===== config.mk =====
export PLATFORM = asap7
export DESIGN_NAME = time_set_ctrl
export DESIGN_NICKNAME = d
export VERILOG_FILES = /design/src/rtl/time_set_ctrl.sv
export SDC_FILE = /design/constraint.sdc
export NUM_CORES = 1
export LEC_CHECK = 0
export BUFFER_PORTS_ARGS = -buffer_cell BUFx2_ASAP7_75t_R
export CORE_MARGIN = 1.2
export CORE_UTILIZATION = 40
export CORNER = BC
export CTS_CLUSTER_SIZE = 25
export DETAILED_ROUTE_END_ITERATION = 10
export PLACE_DENSITY = 0.61
export SLEW_MARGIN = 20
export SYNTH_ARGS = -nofsm -noshare
export SYNTH_HDL_FRONTEND = slang
export SYNTH_SLANG_ARGS = --single-unit

===== constraint.sdc =====
# times in ps, capacitances in fF
create_clock -name clk -period 770 [get_ports clk]
set_clock_uncertainty 20 [all_clocks]
set_input_delay 154 -clock clk [delete_from_list [all_inputs] [get_ports clk]]
set_output_delay 154 -clock clk [all_outputs]
set_load 5 [all_outputs]

===== src/rtl/time_set_ctrl.sv =====
// time_set_ctrl: keeps hh:mm:ss in binary and runs the RUN/SET mode machine.
// Fields are adjusted in SET states by single-step presses and by auto-repeat.
module time_set_ctrl #(
  parameter int unsigned HOLD_CYCLES   = 25_000_000,
  parameter int unsigned REPEAT_CYCLES = 5_000_000
) (
  input  logic       clk,
  input  logic       rst_n,
  input  logic [2:0] key_lvl,
  input  logic       tick_1hz,
  output logic [4:0] hour,
  output logic [5:0] min,
  output logic [5:0] sec,
  output logic [1:0] set_mode,
  output logic       upd
);

  localparam int unsigned CNT_MAX = (HOLD_CYCLES > REPEAT_CYCLES) ? HOLD_CYCLES : REPEAT_CYCLES;
  // The counter only ever reaches (threshold - 1), so log2 of the larger threshold is enough.
  localparam int unsigned CNT_W   = (CNT_MAX > 1) ? $clog2(CNT_MAX) : 1;
  localparam logic [5:0]  HOUR_MAX = 6'd23;
  localparam logic [5:0]  MS_MAX   = 6'd59;

  typedef enum logic [1:0] {
    ST_RUN      = 2'd0,
    ST_SET_HOUR = 2'd1,
    ST_SET_MIN  = 2'd2,
    ST_SET_SEC  = 2'd3
  } state_e;

  state_e           state_q, state_d;
  logic [2:0]       key_prev_q;
  logic [CNT_W-1:0] cnt_q, cnt_d;
  logic             rep_q, rep_d;
  logic [4:0]       hour_q, hour_d;
  logic [5:0]       min_q, min_d;
  logic [5:0]       sec_q, sec_d;
  logic             upd_q, upd_d;

  logic [2:0]       press;
  logic             step_up;
  logic             step_dn;

  // Wrapping +/-1 on a field with the given maximum; never touches other fields.
  function automatic logic [5:0] step_field(input logic [5:0] v, input logic [5:0] vmax,
                                            input logic up);
    logic [5:0] r;
    if (up) r = (v >= vmax) ? 6'd0 : v + 6'd1;
    else    r = (v == 6'd0) ? vmax : v - 6'd1;
    return r;
  endfunction

  // Rising-edge detect on the debounced key levels.
  always_comb begin
    press = key_lvl & ~key_prev_q;
  end

  // Mode state machine: advances only on a mode-key press.
  always_comb begin
    state_d = state_q;
    if (press[0]) begin
      unique case (state_q)
        ST_RUN:      state_d = ST_SET_HOUR;
        ST_SET_HOUR: state_d = ST_SET_MIN;
        ST_SET_MIN:  state_d = ST_SET_SEC;
        ST_SET_SEC:  state_d = ST_RUN;
        default:     state_d = ST_RUN;
      endcase
    end
  end

  // Step requests and hold/repeat counter; a mode press or both keys high suppresses stepping.
  always_comb begin
    cnt_d   = '0;
    rep_d   = 1'b0;
    step_up = 1'b0;
    step_dn = 1'b0;
    if ((state_q != ST_RUN) && !press[0] && (key_lvl[1] ^ key_lvl[2])) begin
      if (press[1] || press[2]) begin
        step_up = press[1];
        step_dn = press[2];
      end else if (rep_q ? (cnt_q == CNT_W'(REPEAT_CYCLES - 1))
                         : (cnt_q == CNT_W'(HOLD_CYCLES - 1))) begin
        step_up = key_lvl[1];
        step_dn = key_lvl[2];
        rep_d   = 1'b1;
      end else begin
        cnt_d = cnt_q + CNT_W'(1);
        rep_d = rep_q;
      end
    end
  end

  // Time fields: tick with carries in RUN (pre-edge state decides), wrapping set steps otherwise.
  always_comb begin
    hour_d = hour_q;
    min_d  = min_q;
    sec_d  = sec_q;
    if (state_q == ST_RUN) begin
      if (tick_1hz) begin
        if (sec_q == MS_MAX) begin
          sec_d = 6'd0;
          if (min_q == MS_MAX) begin
            min_d  = 6'd0;
            hour_d = (hour_q == 5'(HOUR_MAX)) ? 5'd0 : hour_q + 5'd1;
          end else begin
            min_d = min_q + 6'd1;
          end
        end else begin
          sec_d = sec_q + 6'd1;
        end
      end
    end else if (step_up || step_dn) begin
      unique case (state_q)
        ST_SET_HOUR: hour_d = 5'(step_field({1'b0, hour_q}, HOUR_MAX, step_up));
        ST_SET_MIN:  min_d  = step_field(min_q, MS_MAX, step_up);
        ST_SET_SEC:  sec_d  = step_field(sec_q, MS_MAX, step_up);
        default:     ;
      endcase
    end
    upd_d = (hour_d != hour_q) || (min_d != min_q) || (sec_d != sec_q);
  end

  // All state registers; key_prev resets high so a key held through reset is not a press.
  always_ff @(posedge clk or negedge rst_n) begin
    if (!rst_n) begin
      state_q    <= ST_RUN;
      key_prev_q <= 3'b111;
      cnt_q      <= '0;
      rep_q      <= 1'b0;
      hour_q     <= 5'd0;
      min_q      <= 6'd0;
      sec_q      <= 6'd0;
      upd_q      <= 1'b0;
    end else begin
      state_q    <= state_d;
      key_prev_q <= key_lvl;
      cnt_q      <= cnt_d;
      rep_q      <= rep_d;
      hour_q     <= hour_d;
      min_q      <= min_d;
      sec_q      <= sec_d;
      upd_q      <= upd_d;
    end
  end

  assign hour     = hour_q;
  assign min      = min_q;
  assign sec      = sec_q;
  assign set_mode = state_q;
  assign upd      = upd_q;

endmodule

======== Word-level counts from Yosys, hierarchy flattened ========
Cells that the tools add are included.
cells by class
  bitwise operators ....................... 3
  mux-type cells .......................... 41
  order comparisons ....................... 3
  reductions and logical operators ........ 12
  add/sub/neg operators ................... 8
  equal/unequal tests ..................... 12
operators by type and width
  cell                   count
  $mux 6                 17
  $mux 25                3
  $mux 5                 10
  $add 25x1->25 const B  1
  $eq 25x23->1 const B   1
  $eq 25x25->1 const B   1
  $add 6x1->6 const B    2
  $eq 6x6->1 const B     2
  $ge 6x6->1 const B     2
  $logic_not 6->1        2
  $ne 6x6->1             2
  $sub 6x1->6 const B    2
  $add 5x1->5 const B    2
  $mux 1                 10
  $pmux 2 s4             1
  $eq 5x5->1 const B     1
  $ge 5x5->1 const B     1
  $logic_not 5->1        1
  $ne 5x5->1             1
  $sub 5x1->5 const B    1
  $eq 2x2->1 const B     2
  $logic_or 1x1->1       4
  $and 3x3->3            1
  $ne 3x1->1 const B     1
  7 further kinds        8
word-level totals
  output and inout port bits .............. 20
  input port bits ......................... 6
  register bits after elaboration ......... 49
  logic and storage cells ................. 87

======== Logic depth before layout (Yosys ltp) ========
Gate-level depths: netlist of the first run.
  depth in word-level cells ............... 13
  gate-level depth with buffers ........... 11
  gate-level depth less buffers ........... 8

======== Worst setup path after synthesis of the first run ========
Ideal clock, no wire load.
  path kind ............................... input port to flip-flop
  from .................................... input key_lvl[1]
  to ...................................... register min_q[5], in the netlist min[5]
  slack ................................... 387.3 ps
  buffers on the path ..................... 2
  setup time .............................. 14.9 ps
  data required time ...................... 735.1 ps
  stages .................................. 10
  arrival ................................. 347.8 ps
  path through ............................ BUFx2 > NOR2x1 > OR3x1 > OR4x1 > OAI21x1 > AND3x1 > BUFx2 > AND2x2 > AND4x1 > AO221x1
on the way
  longest elaborated chain between the ends .. 8
  elaborated cells on any way between the ends .. 14
  those cells by class .................... mux (9); bitwise (2); reduce/logical (3)
ends and longest elaborated chain
  item                  line  RTL
  from (decl)           9     input logic [2:0] key_lvl,
  $and 3x3->3           55    press = key_lvl & ~key_prev_q;
  $logic_or 1x1->1      79    if (press[1] || press[2]) begin
  $mux 1                79
  $mux 1                78    if ((state_q != ST_RUN) && !press[0] && (key_lvl[1] ^ key_lvl[2])) begin
  $mux 6                48    if (up) r = (v >= vmax) ? 6'd0 : v + 6'd1;
  $mux 6                114   unique case (state_q)
  $mux 6 (*)            113   end else if (step_up || step_dn) begin
  $mux 6 (*)            99    if (state_q == ST_RUN) begin
  to (signal assigned)  141   min_q <= min_d;
  to (decl)             36    logic [5:0] min_q, min_d;
Mark *: on every way between the ends. The rest lies on a longest branch, timed or not.
A chain may end at the register's enable or synchronous reset.

======== Worst setup path in the final report of the first run ========
  from .................................... input key_lvl[2]
  to ...................................... register hour_q[2], in the netlist hour[2]
on the way
  longest elaborated chain between the ends .. 8
  elaborated cells on any way between the ends .. 14
  those cells by class .................... mux (9); bitwise (2); reduce/logical (3)
ends and longest elaborated chain
  item                  line  RTL
  $and 3x3->3           55
  $logic_or 1x1->1      79
  $mux 1                79
  $mux 1                78
  $mux 5                48
  $mux 5                114
  $mux 5 (*)            113
  $mux 5 (*)            99
  to (signal assigned)  140   hour_q <= hour_d;
  to (decl)             35    logic [4:0] hour_q, hour_d;
Marks and branches as above.

==> results.cfg, run 1 <==
[finish]
area_delta_synth_final_pct = 11.0
most-common-layout-cells = 49 x DFFASRHQNx1, 49 x TIEHIx1, 46 x AND3x1
design_area_sq_um = 58.2
drive_above_1_share = 0.249
n_fill_cell = 673
finalNetCount = 475
antenna_cells = 0

[power]
leakage_nw = 30.4
peakVddDrop_uv = 1730
p_per_area_nw_per_um2 = 7660

[grt]
grt_pass1_vias = 3543
grt_max_degree = 50
grt_pass1_wl_mm = 1.69
grt.total_usage = 0.0663
grt-ovfl-total = 0

[route]
finalWirelength_mm = 1.05
drt-m2-wl_microns = 414
drc = 0
drt_pass1_iterations = 4
vias = 3988
initialDrtViolationCount = 109
drt-vias-per-instance = 7.22
drtAntennaViolNets = 0
m3_length_microns = 538
highest_layer = M5
wl_m4_microns = 56
avgRoutedWirePerCell_microns = 1.89

[clock_tree]
cts_sinks = 49
clk_latency_ps = 46
post-cts-setup-buffer-count = 0
root_buffer = BUFx4
cts_resized = 0
tritoncts = done
hold_buffers = 0
cts_htree_levels = 2
cts_buffers = 5
clk_pin_slew_ps = 23
clockBufferDepth = 2

[worst_setup_path]
critPathMaxFanout = 17
arrival_ps = 372
cp_slowest_cell = NAND2x1
crit_path_frequent_cell = AO221x1
endpoint_kind = register
path_buf_inv = 1
crit_chain = BUFx2 -> AND2x2 -> OR3x1 -> NOR3x1 -> AO21x1 -> NAND2x1 -> OA211x2 -> AO221x1 -> AO221x1
crit_path_max_incr_delay_ps = 49
cp_top_family = compound AO/OA/AOI/OAI gates
crit_type = input pin to register
critPathLaunchType = input pin
cp.required_ps = 782

[sta]
setup-violations-final = 0
slew_headroom = 0.437
setup_tns_ps = 0
fin_crit_ps = 360
hold_viol = 0
clock.fmax_ghz = 2.78
rsz0062_at_grt = no
finalMaxSlewViolations = 0
finalCritPeriodShare = 0.467
tightest_slew_ps = 180

[synth]
seq_area_frac_synth = 0.354
synth.avg_cell_area_sq_um = 0.128
synthesis.area_sq_um = 52.5
yosysUniqueCellTypes = 33
syn_inst = 410
yosys_warnings = 1
postSynthRegisterBits = 49
synthFlopType = DFFASRHQNx1
ys_async_sr_fraction = 1.00

[placement]
place.gp.congestion = 0.529
dp.final_hpwl_microns = 753
port_buffers = 25
postPlaceCellArea_sq_um = 57.2

[worst_hold_path]
hp-class = register to register

[floorplanning]
rows = 41
die_h_microns = 13.9
io_pins = 26
fp.dieArea_sq_um = 192
core_sq_um = 126
die_width_microns = 13.9
start_util = 0.416

[job]
drv_cap = 0

[run_status]
status = complete, no violations
-- cell usage after synthesis, drive strengths merged (9+ instances only) --
library cell / instances / area share
AND4: 14 / 0.027
OR4: 9 / 0.018
OA21: 10 / 0.019
NAND2: 34 / 0.057
OR2: 17 / 0.028
NOR2: 14 / 0.023
XNOR2: 12 / 0.037
OR3: 39 / 0.065
DFFASRHQN: 49 / 0.35
AO21: 26 / 0.043
BUF: 21 / 0.030
AND3: 46 / 0.077
AND2: 27 / 0.046
INV: 33 / 0.028
-- final cells by class --
type                            instances  area, sq um  area share
Tie cell                               49         2.14      0.0368
Inverter                               33         1.44      0.0248
Multi-Input combinational cell        306         30.9       0.530
Clock buffer                            5        0.510     0.00876
Tap cell                               82         2.39      0.0411
Clock inverter                          3        0.510     0.00876
Sequential cell                        49         18.6       0.319
Timing Repair Buffer                   25         1.82      0.0313
-- worst paths after layout --
| kind | slack, ps | endpoint | from | cells after the start |
|---|---|---|---|---|
| setup / recovery | 410 | hour[2] | key_lvl[2] | 9 |
| hold / removal | 29 | cnt_q[19] | cnt_q[19] | 2 |
| setup reg to reg | 415 | cnt_q[24] | cnt_q[0] | 8 |
| hold reg to reg | 29 | cnt_q[19] | cnt_q[19] | 2 |
| max in group asynchronous | 543 | key_prev_q[1] | rst_n | 1 |
| min in group asynchronous | 115 | sec[5] | rst_n | 1 |
-- metrics by stage --
| stage | hold WS, ps | instances | util | power [W] | worst slack (ps) |
|---|---|---|---|---|---|
| 2_1_floorplan | 25.7 | 458 | - | 0.000362 | 387 |
| 3_3_place_gp | 27.6 | 544 | 0.454 | 0.000393 | 368 |
| 3_5_place_dp | 28.2 | 544 | 0.454 | 0.000393 | 366 |
| 4_1_cts | 29.3 | 552 | 0.462 | 0.000449 | 413 |
| 5_1_grt | 31.3 | 552 | 0.462 | 0.000464 | 408 |
| 6_report | 29.1 | 552 | 0.462 | 0.000446 | 410 |
-- report_power, final --
| group | leakage (nW) | switching (W) | internal, W |
|---|---|---|---|
| logic | 24.6 | 0.000131 | 0.000120 |
| clock network | 0.610 | 0.0000365 | 0.0000189 |
| registers | 5.22 | 0.0000431 | 0.0000970 |
| total | 30.4 | 0.000210 | 0.000236 |
-- cell families (layout without fill, tap and decap cells) --
group	count (synthesis)	after routing	share of synthesized area
AOI/OAI and AO/OA	74	74	0.159
and+or+nand+nor	214	214	0.374
other	1	49	0.000834
xor gates and xnor gates	18	18	0.0550
DFF	49	49	0.354
buffers and inverters	54	66	0.0572
-- state kept, by name, indices dropped and copies added, names as in the netlist --
register and cells:
hour 5, upd 1, set_mode 2, min 6, sec 6, rep_q 1, cnt_q 25, key_prev_q 3
-- metal layers --
metal  global-route usage  up-vias
M7                      0        -
M6                      0        0
M5                 0.0254        0
M4                 0.0133       29
M3                  0.138      175
M2                  0.146     2263
M1                      -     1521
-- worst reg2reg max path, stage delays in order (launching register included) --
cell         delay [ps]
DFFASRHQNx1          57
OR5x1                57
OR3x1                37
OR3x2                34
OR3x1                33
OR3x1                34
OR4x1                34
XOR2x2               27
AND2x4               13
No activity file was read; power rests on OpenSTA's default activity.
==> run 2: changes to the inputs <==
- clock period: 770 -> 370 ps (I/O delays scaled with it)
==> results.cfg, run 2 (synthesis gave the netlist of run 1 again) <==
[run_status]
status = complete, no violations

[power]
combPwrFrac = 0.566
leakage_nw = 30.6
power_switching_w = 0.000436
peakVddDrop_uv = 3180
p_per_area_nw_per_um2 = 15900
p_sw_frac = 0.469
p_int_w = 0.000493
pwr-share-clk = 0.118
seqPwrFrac = 0.315

[placement]
place_inst = 547
port_buffers = 25
dp.final_hpwl_microns = 774
place.gp.congestion = 0.549

[route]
finalWirelength_mm = 1.07
initialDrtViolationCount = 69
drt-m2-wl_microns = 424
drtAntennaViolNets = 0
avgRoutedWirePerCell_microns = 1.92
wl_m4_microns = 54
drt-vias-per-instance = 7.14
drt_pass1_iterations = 4
vias = 3963
drc = 0
m3_length_microns = 556

[finish]
final_cells = 555
drive_above_1_share = 0.254
largest_reg_flops = 25
n_fill_cell = 696
most-common-layout-cells = 49 x DFFASRHQNx1, 49 x TIEHIx1, 46 x AND3x1
area_delta_synth_final_pct = 11.0
largest_register = cnt_q
utilization = 0.462
finalNetCount = 478
antenna_cells = 0

[floorplanning]
die_width_microns = 13.9
io_pins = 26
die_h_microns = 13.9
rows = 41
start_util = 0.416
fp.dieArea_sq_um = 192
core_sq_um = 126

[worst_setup_path]
critPathLaunchType = register
cp.required_ps = 391
arrival_ps = 353
crit_type = register to register
rr_worst_depth = 9
critPathMaxFanout = 17
endpoint_kind = register

[clock_tree]
clk_pin_slew_ps = 21
root_buffer = BUFx4
post-cts-setup-buffer-count = 0
cts_sinks = 49
clockBufferDepth = 2
tritoncts = done
hold_buffers = 0
cts_resized = 0
clk_latency_ps = 45
cts_buffers = 5
cts_htree_levels = 2

[grt]
top_usage_layer = M2
grt_pass1_wl_mm = 1.75
grt_max_degree = 29
grt_pass1_vias = 3714
grt.total_usage = 0.0683
m2_usage = 0.148
use_m3 = 0.146
grt-ovfl-total = 0
gr-usage-m4 = 0.0143

[sta]
fin_crit_ps = 332
setup_tns_ps = 0
finalMaxSlewViolations = 0
hold_viol = 0
setup-violations-final = 0
tightest_slew_ps = 101
slew_headroom = 0.683
finalCritPeriodShare = 0.898
rsz0062_at_grt = no
clock.fmax_ghz = 3.01

[job]
drv_cap = 0

[worst_hold_path]
hp-class = input pin to register
holdPathStages = 1
-- run 2: cell count changes in the layout (fill, tap and decap cells not counted) --
cell / previous run / this run
BUFx3: 0 / 3
BUFx2: 25 / 26
CKINVDCx6p67: 1 / 0
INVx4: 1 / 0
INVx5: 0 / 1
-- run 2: path summary, 6_finish.rpt --
kind | start | endpoint | slack, ps
worst max register to register | cnt_q[0] | hour[2] | 38
min in group asynchronous | rst_n | sec[5] | 22
max in group asynchronous | rst_n | cnt_q[19] | 242
worst max-delay path | cnt_q[0] | hour[2] | 38
worst min register to register | cnt_q[4] | cnt_q[4] | 29
worst min-delay path | key_lvl[0] | key_prev_q[0] | 8
-- run 2: area by class of cell --
type | count | area, sq um | area share
Multi-Input combinational cell | 306 | 30.9 | 0.530
Sequential cell | 49 | 18.6 | 0.319
Tap cell | 82 | 2.39 | 0.0411
Tie cell | 49 | 2.14 | 0.0368
Timing Repair Buffer | 28 | 2.08 | 0.0358
Inverter | 33 | 1.44 | 0.0248
Clock buffer | 6 | 0.583 | 0.0100
Clock inverter | 2 | 0.175 | 0.00300
-- run 2: through the flow --
step           instance area, sq um  hold WS (ps)  worst slack, ps  power, W
5_1_grt                        58.2          5.39             27.9  0.000963
6_report                       58.2          8.14             37.6  0.000928
4_1_cts                        58.2          6.54             37.1  0.000931
2_1_floorplan                  54.6          25.7             40.6  0.000752
3_5_place_dp                   57.5          28.0             40.6  0.000821
3_3_place_gp                   57.5          28.0             47.6  0.000818
-- run 2: per-layer routing --
layer	vias to the layer above	part of all wire
M7	-	0
M6	0	0
M5	0	0.030
M4	25	0.051
M3	153	0.52
M2	2258	0.40
M1	1527	-
-- run 2: critical path, cell delays in order, from the launching register on --
cell	delay, ps
DFFASRHQNx1	56
OR5x1	39
BUFx3	20
OR3x1	24
NOR3x1	18
AO21x1	32
NAND2x1	39
OA211x2	32
AO221x1	21
AO221x1	22
-- run 2: power groups by stage --
| stage | Combinational, W | Sequential [W] | Clock [W] |
|---|---|---|---|
| 3_5_place_dp | 0.000525 | 0.000297 | 0 |
| 6_report | 0.000526 | 0.000293 | 0.000110 |
| 5_1_grt | 0.000549 | 0.000298 | 0.000117 |
| 2_1_floorplan | 0.000523 | 0.000230 | 0 |
| 3_3_place_gp | 0.000523 | 0.000296 | 0 |
| 4_1_cts | 0.000526 | 0.000292 | 0.000113 |
